**src/rtl/rtc_pkg.sv**
```systemverilog
// rtl/rtc_pkg.sv - shared edit states, field widths and calendar helpers for rtc_calendar_core
package rtc_pkg;

  localparam int SEC_W   = 6;
  localparam int MIN_W   = 6;
  localparam int HOUR_W  = 5;
  localparam int DAY_W   = 5;
  localparam int MONTH_W = 4;
  localparam int YEAR_W  = 14;

  typedef enum logic [2:0] {
    ST_RUN   = 3'd0,
    ST_HOUR  = 3'd1,
    ST_MIN   = 3'd2,
    ST_DAY   = 3'd3,
    ST_MONTH = 3'd4,
    ST_YEAR  = 3'd5
  } edit_state_t;

  function automatic logic is_leap(input logic [YEAR_W-1:0] year);
    logic [31:0] y;
    y = 32'(year);
    is_leap = (y[1:0] == 2'b00) && (((y % 32'd100) != 32'd0) || ((y % 32'd400) == 32'd0));
  endfunction

  function automatic logic [DAY_W-1:0] days_in_month(input logic [MONTH_W-1:0] month,
                                                     input logic leap);
    case (month)
      4'd2:                    days_in_month = leap ? 5'd29 : 5'd28;
      4'd4, 4'd6, 4'd9, 4'd11: days_in_month = 5'd30;
      default:                 days_in_month = 5'd31;
    endcase
  endfunction

endpackage

```
**src/rtl/btn_edge_sync.sv**
```systemverilog
// rtl/btn_edge_sync.sv - 2-FF synchroniser plus rising-edge pulse for one debounced button
module btn_edge_sync (
  input  logic clk,
  input  logic rst_n,
  input  logic i_btn,
  output logic o_rise
);

  logic       r_sync1;
  logic       r_sync2;
  logic       r_prev;
  logic [2:0] r_warm;

  always_ff @(posedge clk or negedge rst_n) begin
    if (!rst_n) begin
      r_sync1 <= 1'b0;
      r_sync2 <= 1'b0;
      r_prev  <= 1'b0;
      r_warm  <= 3'b000;
    end else begin
      r_sync1 <= i_btn;
      r_sync2 <= r_sync1;
      r_prev  <= r_sync2;
      r_warm  <= {r_warm[1:0], 1'b1};
    end
  end

  // r_prev only holds a real sample once r_warm fills, so a button held through reset never fires
  assign o_rise = r_sync2 & ~r_prev & r_warm[2];

endmodule

```
**src/rtl/rtc_calendar_core.sv**
```systemverilog
// rtl/rtc_calendar_core.sv - hh:mm:ss dd/mm/yyyy clock with 1 Hz prescaler and button field editing
module rtc_calendar_core #(
  parameter int CLK_HZ     = 50_000_000,
  parameter int YEAR_RESET = 2024,
  parameter int YEAR_MAX   = 9999
) (
  input  logic        clk,
  input  logic        rst_n,
  input  logic        i_btn_sel,
  input  logic        i_btn_inc,
  input  logic        i_btn_dec,
  output logic [5:0]  o_sec,
  output logic [5:0]  o_min,
  output logic [4:0]  o_hour,
  output logic [4:0]  o_day,
  output logic [3:0]  o_month,
  output logic [13:0] o_year,
  output logic [2:0]  o_edit_field,
  output logic        o_leap,
  output logic        o_sec_pulse,
  output logic        o_day_pulse
);
  import rtc_pkg::*;

  localparam int                PS_W    = $clog2(CLK_HZ);
  localparam logic [PS_W-1:0]   PS_LAST = PS_W'(CLK_HZ - 1);
  localparam logic [YEAR_W-1:0] YR_MAX  = YEAR_W'(YEAR_MAX);
  localparam logic [YEAR_W-1:0] YR_RST  = YEAR_W'(YEAR_RESET);

  edit_state_t          r_state,  w_state_nxt;
  logic [PS_W-1:0]      r_presc,  w_presc_nxt;
  logic [SEC_W-1:0]     r_sec,    w_sec_nxt;
  logic [MIN_W-1:0]     r_min,    w_min_nxt;
  logic [HOUR_W-1:0]    r_hour,   w_hour_nxt;
  logic [DAY_W-1:0]     r_day,    w_day_nxt;
  logic [MONTH_W-1:0]   r_month,  w_month_nxt;
  logic [YEAR_W-1:0]    r_year,   w_year_nxt;
  logic                 r_sec_pulse, w_sec_pulse_nxt;
  logic                 r_day_pulse, w_day_pulse_nxt;

  logic                 w_sel_rise, w_inc_rise, w_dec_rise;
  logic                 w_sel, w_inc, w_dec, w_tick, w_leap;
  logic [DAY_W-1:0]     w_dim, w_clamp_dim;

  btn_edge_sync u_sync_sel (.clk(clk), .rst_n(rst_n), .i_btn(i_btn_sel), .o_rise(w_sel_rise));
  btn_edge_sync u_sync_inc (.clk(clk), .rst_n(rst_n), .i_btn(i_btn_inc), .o_rise(w_inc_rise));
  btn_edge_sync u_sync_dec (.clk(clk), .rst_n(rst_n), .i_btn(i_btn_dec), .o_rise(w_dec_rise));

  // sel wins over inc/dec; inc and dec together cancel
  assign w_sel  = w_sel_rise;
  assign w_inc  = w_inc_rise & ~w_dec_rise & ~w_sel_rise;
  assign w_dec  = w_dec_rise & ~w_inc_rise & ~w_sel_rise;
  assign w_tick = (r_presc == PS_LAST);
  assign w_leap = is_leap(r_year);
  assign w_dim  = days_in_month(r_month, w_leap);

  always_comb begin
    w_state_nxt     = r_state;
    w_presc_nxt     = '0;
    w_sec_nxt       = r_sec;
    w_min_nxt       = r_min;
    w_hour_nxt      = r_hour;
    w_day_nxt       = r_day;
    w_month_nxt     = r_month;
    w_year_nxt      = r_year;
    w_sec_pulse_nxt = 1'b0;
    w_day_pulse_nxt = 1'b0;
    w_clamp_dim     = '0;

    case (r_state)
      ST_RUN: begin
        if (w_tick) begin
          w_sec_pulse_nxt = 1'b1;
          if (r_sec == 6'd59) begin
            w_sec_nxt = '0;
            if (r_min == 6'd59) begin
              w_min_nxt = '0;
              if (r_hour == 5'd23) begin
                w_hour_nxt      = '0;
                w_day_pulse_nxt = 1'b1;
                if (r_day >= w_dim) begin
                  w_day_nxt = 5'd1;
                  if (r_month == 4'd12) begin
                    w_month_nxt = 4'd1;
                    w_year_nxt  = (r_year == YR_MAX) ? '0 : r_year + 1'b1;
                  end else begin
                    w_month_nxt = r_month + 1'b1;
                  end
                end else begin
                  w_day_nxt = r_day + 1'b1;
                end
              end else begin
                w_hour_nxt = r_hour + 1'b1;
              end
            end else begin
              w_min_nxt = r_min + 1'b1;
            end
          end else begin
            w_sec_nxt = r_sec + 1'b1;
          end
        end else begin
          w_presc_nxt = r_presc + 1'b1;
        end
        if (w_sel) begin
          w_state_nxt = ST_HOUR;
          w_presc_nxt = '0;
        end
      end
      ST_HOUR: begin
        if (w_inc)      w_hour_nxt = (r_hour == 5'd23) ? 5'd0 : r_hour + 1'b1;
        else if (w_dec) w_hour_nxt = (r_hour == 5'd0) ? 5'd23 : r_hour - 1'b1;
        if (w_sel)      w_state_nxt = ST_MIN;
      end
      ST_MIN: begin
        if (w_inc)      w_min_nxt = (r_min == 6'd59) ? 6'd0 : r_min + 1'b1;
        else if (w_dec) w_min_nxt = (r_min == 6'd0) ? 6'd59 : r_min - 1'b1;
        if (w_sel)      w_state_nxt = ST_DAY;
      end
      ST_DAY: begin
        if (w_inc)      w_day_nxt = (r_day >= w_dim) ? 5'd1 : r_day + 1'b1;
        else if (w_dec) w_day_nxt = (r_day <= 5'd1) ? w_dim : r_day - 1'b1;
        if (w_sel)      w_state_nxt = ST_MONTH;
      end
      ST_MONTH: begin
        if (w_inc)      w_month_nxt = (r_month == 4'd12) ? 4'd1 : r_month + 1'b1;
        else if (w_dec) w_month_nxt = (r_month <= 4'd1) ? 4'd12 : r_month - 1'b1;
        if (w_sel)      w_state_nxt = ST_YEAR;
      end
      ST_YEAR: begin
        if (w_inc)      w_year_nxt = (r_year >= YR_MAX) ? '0 : r_year + 1'b1;
        else if (w_dec) w_year_nxt = (r_year == '0) ? YR_MAX : r_year - 1'b1;
        if (w_sel) begin
          w_state_nxt = ST_RUN;
          w_sec_nxt   = '0;
        end
      end
      default: w_state_nxt = ST_RUN;
    endcase

    // month/year edits can shrink the month under the current day; clamp in the same update
    w_clamp_dim = days_in_month(w_month_nxt, is_leap(w_year_nxt));
    if (w_day_nxt > w_clamp_dim) w_day_nxt = w_clamp_dim;
  end

  always_ff @(posedge clk or negedge rst_n) begin
    if (!rst_n) begin
      r_state     <= ST_RUN;
      r_presc     <= '0;
      r_sec       <= '0;
      r_min       <= '0;
      r_hour      <= '0;
      r_day       <= 5'd1;
      r_month     <= 4'd1;
      r_year      <= YR_RST;
      r_sec_pulse <= 1'b0;
      r_day_pulse <= 1'b0;
    end else begin
      r_state     <= w_state_nxt;
      r_presc     <= w_presc_nxt;
      r_sec       <= w_sec_nxt;
      r_min       <= w_min_nxt;
      r_hour      <= w_hour_nxt;
      r_day       <= w_day_nxt;
      r_month     <= w_month_nxt;
      r_year      <= w_year_nxt;
      r_sec_pulse <= w_sec_pulse_nxt;
      r_day_pulse <= w_day_pulse_nxt;
    end
  end

  assign o_sec        = r_sec;
  assign o_min        = r_min;
  assign o_hour       = r_hour;
  assign o_day        = r_day;
  assign o_month      = r_month;
  assign o_year       = r_year;
  assign o_edit_field = r_state;
  assign o_leap       = w_leap;
  assign o_sec_pulse  = r_sec_pulse;
  assign o_day_pulse  = r_day_pulse;

endmodule

```
**config.mk**
```make
export PLATFORM = ihp-sg13g2
export DESIGN_NAME = rtc_calendar_core
export DESIGN_NICKNAME = d
export VERILOG_FILES = /design/src/rtl/rtc_pkg.sv /design/src/rtl/btn_edge_sync.sv /design/src/rtl/rtc_calendar_core.sv
export SDC_FILE = /design/constraint.sdc
export NUM_CORES = 1
export LEC_CHECK = 0
export CORE_AREA = 20 20 249 252
export DETAILED_ROUTE_END_ITERATION = 8
export DIE_AREA = 0 0 269 272
export DONT_BUFFER_PORTS = 1
export GPL_TIMING_DRIVEN = 0
export PLACE_DENSITY = 0.42
export SLEW_MARGIN = 15
export SYNTH_ARGS = -nofsm -noshare
export SYNTH_HDL_FRONTEND = slang
export SYNTH_SLANG_ARGS = --single-unit
```
**constraint.sdc**
```tcl
create_clock -name clk -period 6.8 [get_ports clk]
set_input_delay 0.34 -clock clk [delete_from_list [all_inputs] [get_ports clk]]
set_output_delay 0.34 -clock clk [all_outputs]
set_load 0.03 [all_outputs]
```
==> results_dict.tcl, run 1 <==
set metrics [dict create \
    violations "fanout limit" \
    dieArea_um2 73170 \
    tightestPinTransition_ns 0.5539 \
    die_w_um 269 \
    max_freq_mhz 159.5 \
    cap_violations 0 \
    synth_nets 1280 \
    fin_area_um2 17140 \
    synth_top_area_cell "dfrbpq_1" \
    crit_arrival_ns 6.45 \
    mostFrequentLayoutCells "buf_1 (163), nor2_1 (133), o21ai_1 (115)" \
    slowest_stage "dfrbpq_2" \
    die_h_um 272 \
    crit_path_start_kind "register" \
    grtUsageTotal_pct 7.183 \
    antenna_left 0 \
    syn_area_um2 15590 \
    synth.top_cell.area_share_pct 26.08 \
    vias_per_cell 6.847 \
    root_buffer "buf_8" \
    port_buffers 0 \
    rsz0062_at_grt "no" \
    finClkSkew_ns 0.01247 \
    finalPower_mw 2.567 \
    period_needed_ns 6.271 \
    max-clock-path-buffers 2 \
    hold_path.class "input pin to register" \
    placed_cell_area_um2 16020 \
    antenna_cells 0 \
    setup_viol 0 \
    area_delta_synth_final_pct 9.963 \
    drive_gt1_share_pct 7.891 \
    wl_um 40540 \
    num_tap_cells 0 \
    critPathMaxFanout 8 \
    routabilityCongestion 0.4603 \
    nets 1388 \
    drv_fanout 1 \
    avgSynthCellArea_um2 12.23 \
    first_iter_violations 582 \
    via_count 9545 \
    p_leak_nw 2218 \
    core_um2 51820 \
    finalHoldViolCount 0 \
    drc 0 \
    cts_tree "done" \
    synth.yosys.seq_area_share_pct 26.08 \
    grt_pass1_wl_um 62160 \
    outcome "finished, violations left" \
    cts_buffers 17 \
    synthCells 1275 \
    initial_core_util_pct 30.08 \
    finalMaxSlewViolations 0 \
    period_share_pct 92.22 \
    ys_ff_latch 83 \
    htreeDepth 4 \
    maxSlewHeadroom_pct 77.91 \
    grt_overflow_total 0 \
    clk_pin_slew_ns 0.03 \
    pin_count 51 \
    cp-end-kind "register" \
    grt_max_degree 84 \
    insertion_delay_ns 0.31 \
    row_count 60 \
    max_stage_delay_ns 0.23 \
    crit_top_cell "buf_2" \
    drt-pass1-iter-count 4 \
    wl_per_cell_um 29.08 \
    ys_top_cells_by_area "dfrbpq_1 (26%), o21ai_1 (6.7%), nor2_1 (6.2%)" \
    ir_drop_mv 2.797 \
    path_class "register to register" \
    dp_hpwl_um 30980 \
    grt_pass1_vias 9300 \
    antenna_found_initial 0 \
    p_per_area_nw_per_um2 149.8 \
    synth_cell_types 41 \
    required_ns 6.98 \
    clock_sinks 83 \
    yosysWarnings 1 \
    cts_hold_buf 0 \
    layout_commonest_cell "buf_1" \
]
==> synthesized netlist by cell type (all sizes together) <==
| master | number |
|---|---|
| inv | 71 |
| nand3 | 65 |
| nand2b | 31 |
| and4 | 11 |
| nor2 | 136 |
| and2 | 43 |
| nor2b | 13 |
| a21oi | 105 |
| a221oi | 52 |
| dfrbpq | 83 |
| or4 | 4 |
| o21ai | 115 |
| nand4 | 20 |
| nand3b | 5 |
| xor2 | 12 |
| a21o | 36 |
| and3 | 22 |
| xnor2 | 30 |
| or2 | 16 |
| tiehi | 1 |
| mux4 | 1 |
| a22oi | 40 |
| nor4 | 34 |
| buf | 130 |
| mux2 | 24 |
| or3 | 10 |
| nor3 | 59 |
| nand2 | 106 |
==> routing by layer <==
metal	GRT usage [%]	routed length [um]
Metal5	0	0
Metal4	0.1963	1685
Metal3	11.66	18380
Metal2	17.53	20470
==> power breakdown <==
part           switching [mW]  total [mW]  internal [mW]
registers              0.0876       0.841          0.754
clock network           0.192       0.553          0.358
logic                   0.717        1.17          0.456
total                   0.997        2.57           1.57
==> layout make-up <==
class	instances	area [um^2]
Timing Repair Buffer	89	685.8
Clock buffer	17	749.3
Clock inverter	13	70.76
Multi-Input combinational cell	990	9985
Tie cell	1	7.258
Fill cell	3557	34680
Buffer	130	1172
Inverter	71	401.0
Sequential cell	83	4072
==> registers in the layout, summed over array words and instances (netlist names), 2 cells and up <==
| register | cells |
|---|---|
| o_sec | 6 |
| o_min | 6 |
| o_year | 14 |
| u_sync_dec.r_warm | 2 |
| r_presc | 26 |
| o_month | 4 |
| o_edit_field | 3 |
| o_day | 5 |
| o_hour | 5 |
==> worst paths after layout <==
check                                                    start  cells after the start  slack (ns)                        endpoint
worst min-delay path                                 i_btn_inc                      0        0.07    u_sync_inc.r_sync1$_DFF_PN0_
max in group asynchronous                                rst_n                      0        6.52            o_month[2]$_DFF_PN0_
min in group asynchronous                                rst_n                      0        0.16            o_year[11]$_DFF_PN0_
worst max register to register            o_year[12]$_DFF_PN0_                     45        0.53              o_day[0]$_DFF_PN1_
worst max-delay path                      o_year[12]$_DFF_PN0_                     45        0.53              o_day[0]$_DFF_PN1_
worst min register to register  u_sync_inc.r_warm[1]$_DFF_PN0_                      0        0.19  u_sync_dec.r_warm[2]$_DFF_PN0_
==> kinds of logic after synthesis <==
| family | after synthesis | share of synthesized area [%] |
|---|---|---|
| compound gates | 348 | 23.53 |
| xor+xnor | 42 | 3.911 |
| buf+inv | 201 | 10.01 |
| flops | 83 | 26.08 |
| mux | 25 | 3.061 |
| other cells | 1 | 0.04656 |
| simple gates | 575 | 33.36 |
==> what timing repair did <==
item / in CTS / in global routing
endpoints found under the setup margin: 1 / 1
setup buffers: 6 / 24
pin swaps: 3 / 21
gates resized for setup: 4 / 24
gates cloned: 0 / 0
==> through the flow <==
| step | hold slack, ns | utilization (%) | worst slack [ns] | std cells | TNS (ns) |
|---|---|---|---|---|---|
| finish | 0.06690 | 33.08 | 0.5291 | 1394 | 0 |
| global route | 0.02344 | 33.08 | 0.01518 | 1394 | 0 |
| CTS | 0.01412 | 32.60 | 0.009059 | 1370 | 0 |
| detailed placement | 0.1842 | 30.91 | -0.2477 | 1334 | -0.2477 |
| global placement | 0.1841 | 30.08 | 0.4759 | 1275 | 0 |
| floorplan | 0.1836 | - | 1.721 | 1275 | 0 |
==> worst max-delay path: cells and delay by family (launching register included) <==
| family | cells | cell delay [ns] |
|---|---|---|
| flops | 1 | 0.23 |
| compound gates | 17 | 2.52 |
| buf+inv | 17 | 2.05 |
| mux | 4 | 0.61 |
| simple gates | 7 | 0.72 |
(Power assumes the default switching activity.)
==> run 2, diff against run 1 <==
--- a/config.mk
+++ b/config.mk
@@ -6,6 +6,7 @@
 export NUM_CORES = 1
 export LEC_CHECK = 0
 export CORE_AREA = 20 20 249 252
+export CTS_BUF_LIST = sg13g2_buf_2 sg13g2_buf_4 sg13g2_buf_8
 export DETAILED_ROUTE_END_ITERATION = 8
 export DIE_AREA = 0 0 269 272
 export DONT_BUFFER_PORTS = 1
==> run 2 against run 1 <==
  * Largest power group unchanged
  * The run still ends with fanout limit unresolved
  * Core utilization down 0.68 points
  * Critical path depth unchanged
  * First-iteration DRC count down 1.5%
  * Register-to-register slack worse by 0.04 ns
  * Clock skew down 0.0013 ns
  * Hold slack better by 0.066 ns
  * Non-clock buffer count down 1
  * Largest cell class unchanged
  * Sequential share of layout area up 0.50 points
==> results_dict.tcl, run 2 (same netlist as run 1, synthesis figures left out) <==
set metrics [dict create \
    grt_max_degree 84 \
    cts_buffers 17 \
    grtUsageTotal_pct 7.158 \
    required_ns 6.91 \
    dieArea_um2 73170 \
    cap_violations 0 \
    finClkSkew_ns 0.01118 \
    area_delta_synth_final_pct 7.705 \
    drive_gt1_share_pct 8.040 \
    clock_sinks 83 \
    finalHoldWorstSlack_ns 0.1324 \
    p_comb_share_pct 49.5 \
    wl_um 40500 \
    largest_register "r_presc" \
    htreeDepth 4 \
    clock_power_share_pct 15.0 \
    p_seq_share_pct 35.5 \
    routabilityCongestion 0.4603 \
    path_class "register to register" \
    antenna_cells 0 \
    crit_path_start_kind "register" \
    crit_arrival_ns 6.42 \
    finalMaxSlewViolations 0 \
    fin_ws_ns 0.4917 \
    layout_commonest_cell "buf_1" \
    grt_overflow_total 0 \
    p_leak_nw 2231 \
    clk_pin_slew_ns 0.04 \
    hold_path.class "input pin to register" \
    max-clock-path-buffers 2 \
    grt_pass1_wl_um 62110 \
    seq_area_um2 4072 \
    wl_per_cell_um 29.07 \
    setup_tns_ns 0 \
    p_per_area_nw_per_um2 141.1 \
    use_metal3_pct 11.61 \
    via_count 9542 \
    crit_top_cell "buf_2" \
    p_int_mw 1.397 \
    grtUsagemetal2_pct 17.51 \
    antenna_left 0 \
    drv_fanout 1 \
    max_stage_delay_ns 0.24 \
    pin_count 51 \
    port_buffers 0 \
    place_ws_ns -0.2477 \
    setup_viol 0 \
    die_h_um 272 \
    num_tap_cells 0 \
    switching_share_pct 40.94 \
    p_switching_mw 0.9697 \
    grt.busiest_layer "Metal2" \
    multiInputGateArea_um2 9985 \
    period_needed_ns 6.308 \
    root_buffer "buf_8" \
    tightestPinTransition_ns 0.5649 \
    dr_wl_metal4_um 1422 \
    cp-end-kind "register" \
    vias_per_cell 6.850 \
    fillers 3574 \
    grtUsagemetal4_pct 0.1785 \
    utilization_pct 32.40 \
    rsz0062_at_grt "no" \
    row_count 60 \
    wl_metal2_um 20740 \
    initial_core_util_pct 30.08 \
    largest_reg_flops 26 \
    wl_metal3_um 18320 \
    slowest_stage "dfrbpq_2" \
    nets 1387 \
    ir_drop_mv 1.814 \
    outcome "finished, violations left" \
    die_w_um 269 \
    period_share_pct 92.77 \
    core_um2 51820 \
    antenna_found_initial 0 \
    violations "fanout limit" \
    grt_pass1_vias 9298 \
    maxSlewHeadroom_pct 77.47 \
    first_iter_violations 573 \
    drc 0 \
    critPathMaxFanout 8 \
    drt-pass1-iter-count 5 \
    cts_tree "done" \
    finalHoldViolCount 0 \
    mostFrequentLayoutCells "buf_1 (160), nor2_1 (133), o21ai_1 (115)" \
    insertion_delay_ns 0.24 \
    dp_hpwl_um 30980 \
    max_freq_mhz 158.5 \
]
[run 2: worst max-delay path, delay by kind of cell, from the launching register on]
kind / cells / cell delay [ns]
AOI/OAI and AO/OA: 17 / 2.53
buffers and inverters: 17 / 2.04
DFF: 1 / 0.24
muxes: 4 / 0.60
and+or+nand+nor: 7 / 0.74
[run 2: power groups by stage]
| stage | registers, mW | clock network (mW) | logic (mW) |
|---|---|---|---|
| 5_1_grt | 0.851 | 0.388 | 1.30 |
| 2_1_floorplan | 0.829 | 0 | 0.863 |
| 4_1_cts | 0.845 | 0.371 | 1.15 |
| 6_report | 0.840 | 0.355 | 1.17 |
| 3_5_place_dp | 0.852 | 0 | 1.14 |
| 3_3_place_gp | 0.852 | 0 | 1.11 |
[run 2: worst paths after layout]
path	endpoint	cells past startpoint	from	slack (ns)
setup / recovery	o_day[0]$_DFF_PN1_	45	o_year[12]$_DFF_PN0_	0.49
hold / removal	u_sync_inc.r_sync1$_DFF_PN0_	0	i_btn_inc	0.13
setup reg to reg	o_day[0]$_DFF_PN1_	45	o_year[12]$_DFF_PN0_	0.49
hold reg to reg	u_sync_dec.r_warm[2]$_DFF_PN0_	0	u_sync_inc.r_warm[1]$_DFF_PN0_	0.19
max in group asynchronous	o_month[3]$_DFF_PN0_	0	rst_n	6.46
min in group asynchronous	o_year[11]$_DFF_PN0_	0	rst_n	0.22
[run 2: metal layers]
metal   part of all wire, %  vias to the layer above
Metal4                  3.5                        4
Metal5                0.030                        -
Metal1                    -                     4780
Metal2                   51                     4509
Metal3                   45                      249
[run 2: area by class of cell]
cell class	instances	area share (%)
clock inverters	13	0.4214
plain buffers	130	6.981
tie cells	1	0.04322
repair buffers	88	4.063
inverters	71	2.388
clock buffers	17	2.388
multi-input cells	990	59.47
flip-flops and latches	83	24.25
[run 2: metrics by stage]
stage	total power, mW	cells	instance area, um^2
after global routing	2.539	1393	16790
after floorplan	1.691	1275	15590
after global placement	1.966	1275	15590
final	2.369	1393	16790
after detailed placement	1.992	1334	16020
after CTS	2.362	1370	16550
[run 2: timing repair]
action | in CTS | in global routing
hold endpoints to repair | 0 | 0
setup buffers | 6 | 23
pin swaps | 3 | 21
hold buffers | 0 | 0
endpoints found under the setup margin | 1 | 1
resized for setup | 5 | 25
==> run 3, diff against run 2 <==
--- a/config.mk
+++ b/config.mk
@@ -5,10 +5,11 @@
 export SDC_FILE = /design/constraint.sdc
 export NUM_CORES = 1
 export LEC_CHECK = 0
-export CORE_AREA = 20 20 249 252
+export ABC_AREA = 1
+export CORE_AREA = 20 20 224 227
 export CTS_BUF_LIST = sg13g2_buf_2 sg13g2_buf_4 sg13g2_buf_8
 export DETAILED_ROUTE_END_ITERATION = 8
-export DIE_AREA = 0 0 269 272
+export DIE_AREA = 0 0 244 247
 export DONT_BUFFER_PORTS = 1
 export GPL_TIMING_DRIVEN = 0
 export PLACE_DENSITY = 0.42
==> constraint.sdc (replaced) <==
create_clock -name clk -period 7.3 [get_ports clk]
set_input_delay 0.365 -clock clk [delete_from_list [all_inputs] [get_ports clk]]
set_output_delay 0.365 -clock clk [all_outputs]
set_load 0.03 [all_outputs]
==> run 3 against run 2 <==
  * Clock skew is 0.0023 ns lower
  * The flow still finishes with violations (fanout limit)
  * Critical path type unchanged
  * Design area decreased by 19%
  * Highest routed layer is now Metal4
  * Clock power is 11% lower
  * Sequential power shrank 2.7%
  * Worst setup slack got worse by 0.30 ns
  * Cell count shrank 15%
  * Via count decreased by 27%
  * First-iteration DRC count shrank 53%
==> results_dict.tcl, run 3 <==
set metrics [dict create \
    drv_fanout 1 \
    cts_hold_buf 0 \
    cp-end-kind "register" \
    setup_tns_ns 0 \
    synth.top_cell.area_share_pct 33.02 \
    crit_path_start_kind "register" \
    ys_top_cells_by_area "dfrbpq_1 (33%), nand2_1 (10%), nor2_1 (7.7%)" \
    grtUsageTotal_pct 6.537 \
    grt_pass1_wl_um 45440 \
    area_delta_synth_final_pct 10.40 \
    antenna_found_initial 0 \
    max_stage_delay_ns 0.28 \
    pin_count 51 \
    path_class "register to register" \
    grt_pass1_vias 7050 \
    avgSynthCellArea_um2 11.65 \
    vias_per_cell 5.930 \
    switching_share_pct 41.97 \
    p_seq_share_pct 35.8 \
    hold_path.class "input pin to register" \
    clk_pin_slew_ns 0.04 \
    antenna_left 0 \
    dp_hpwl_um 22570 \
    outcome "finished, violations left" \
    setup_viol 0 \
    wl_per_cell_um 25.08 \
    nets 1174 \
    syn_area_um2 12310 \
    num_tap_cells 0 \
    violations "fanout limit" \
    synth.yosys.seq_area_share_pct 33.02 \
    layout.cells.non_filler 1180 \
    required_ns 7.42 \
    antenna_cells 0 \
    drc 0 \
    critPathMaxFanout 8 \
    largest_reg_flops 26 \
    synth_nets 1062 \
    grt_overflow_total 0 \
    clock_sinks 83 \
    routabilityCongestion 0.4637 \
    synthCells 1057 \
    yosysMostFrequentCell "nand2_1" \
    placed_cells 1074 \
    p_comb_share_pct 50.4 \
    ir_drop_mv 2.403 \
    initial_core_util_pct 29.64 \
    crit_top_cell "nand2_2" \
    fin_ws_ns 0.1954 \
    maxSlewHeadroom_pct 79.06 \
    rsz0062_at_grt "yes" \
    period_needed_ns 7.105 \
    tightestPinTransition_ns 0.5250 \
    synth_cell_types 35 \
    drt-pass1-iter-count 4 \
    layout_commonest_cell "inv_1" \
    p_leak_nw 1778 \
    ys_top_cells_by_count "nand2_1 (171), inv_1 (160), nor2_1 (131), o21ai_1 (88), dfrbpq_1 (83)" \
    cts_buffers 17 \
    synth_top_area_cell "dfrbpq_1" \
    max_freq_mhz 140.8 \
    die_h_um 247 \
    p_switching_mw 0.9583 \
    insertion_delay_ns 0.24 \
    slowest_stage "dfrbpq_2" \
    fillers 2893 \
    cts_tree "done" \
    multiInputGateArea_um2 7047 \
    place_ws_ns -0.6417 \
    finClkSkew_ns 0.008895 \
    via_count 6997 \
    drive_gt1_share_pct 11.10 \
    row_count 54 \
    wl_um 29590 \
    ys_ff_latch 83 \
    grt_max_degree 84 \
    period_share_pct 97.32 \
    finalMaxSlewViolations 0 \
    clock_power_share_pct 13.8 \
    die_w_um 244 \
    dieArea_um2 60270 \
    seq_area_um2 4073 \
    core_um2 41540 \
    max-clock-path-buffers 2 \
    port_buffers 0 \
    first_iter_violations 272 \
    critPathBufInv 16 \
    root_buffer "buf_8" \
    crit_family "simple AND/OR/NAND/NOR gates" \
    p_int_mw 1.323 \
    cap_violations 0 \
    p_per_area_nw_per_um2 168.0 \
    mostFrequentLayoutCells "inv_1 (171), nand2_1 (165), nor2_1 (128)" \
    htreeDepth 4 \
    synthFlopType "dfrbpq_1" \
    finalHoldViolCount 0 \
    yosysWarnings 1 \
    largest_register "r_presc" \
    crit_arrival_ns 7.23 \
]
run 3: cell types whose count changed after synthesis, moves of 22 or more:
cell	before	now
o21ai_1	115	88
a21oi_1	101	59
mux2_1	22	0
buf_1	90	23
nand2_2	1	48
inv_1	69	160
nand2_1	105	171
and2_1	43	5
a21o_1	34	9
a221oi_1	52	3
run 3: final timing paths:
| kind | slack [ns] | to | cells after the start | start |
|---|---|---|---|---|
| max reg2reg | 0.20 | o_day[0]$_DFF_PN1_ | 85 | o_year[11]$_DFF_PN0_ |
| min reg2reg | 0.19 | u_sync_sel.r_sync2$_DFF_PN0_ | 0 | u_sync_sel.r_sync1$_DFF_PN0_ |
| min | 0.16 | u_sync_inc.r_sync1$_DFF_PN0_ | 0 | i_btn_inc |
| max in group asynchronous | 6.98 | o_sec_pulse$_DFF_PN0_ | 0 | rst_n |
| max | 0.20 | o_day[0]$_DFF_PN1_ | 85 | o_year[11]$_DFF_PN0_ |
| min in group asynchronous | 0.25 | u_sync_dec.r_warm[0]$_DFF_PN0_ | 0 | rst_n |
run 3: what timing repair did:
action / in CTS / in global routing
endpoints found under the setup margin: 1 / 1
gates cloned: 0 / 0
setup buffers: 21 / 55
pin swaps: 9 / 34
gates resized for setup: 10 / 20
run 3: logic make-up after synthesis:
family          count (synthesis)  share of synthesized area, %
simple gates                  557                         38.44
xor+xnor                       35                         4.126
compound gates                180                         14.02
buf+inv                       201                         10.33
flops                          83                         33.02
other cells                     1                       0.05894
run 3: routing by layer:
| layer | vias up | track usage, % | wire length (um) |
|---|---|---|---|
| Metal1 | 3709 | - | - |
| Metal5 | - | 0 | 0 |
| Metal2 | 3220 | 15.40 | 15720 |
| Metal4 | 0 | 0.04298 | 458 |
| Metal3 | 68 | 11.08 | 13410 |
run 3: area by class of cell:
cell class | count | area share, %
inverter | 167 | 6.860
multi-input combinational | 772 | 51.84
buffer | 34 | 2.522
clock inverter | 13 | 0.5205
sequential | 83 | 29.96
tie | 1 | 0.05338
timing repair buffer | 93 | 5.298
clock buffer | 17 | 2.949
run 3: power groups by stage:
stage / registers (mW) / clock network [mW] / logic (mW)
after floorplan: 0.800 / 0 / 0.822
after global placement: 0.828 / 0 / 1.05
after detailed placement: 0.828 / 0 / 1.05
after CTS: 0.822 / 0.326 / 1.09
after global routing: 0.828 / 0.349 / 1.29
final: 0.817 / 0.316 / 1.15
run 3: metrics by stage:
stage	cell area [um^2]	power, mW	utilization [%]	hold WS, ns
after floorplan	12310	1.622	-	0.1836
after global placement	12310	1.874	29.64	0.1842
after detailed placement	12440	1.882	29.94	0.1842
after CTS	13100	2.241	31.54	0.1352
after global routing	13600	2.467	32.73	0.1010
final	13600	2.284	32.73	0.1592
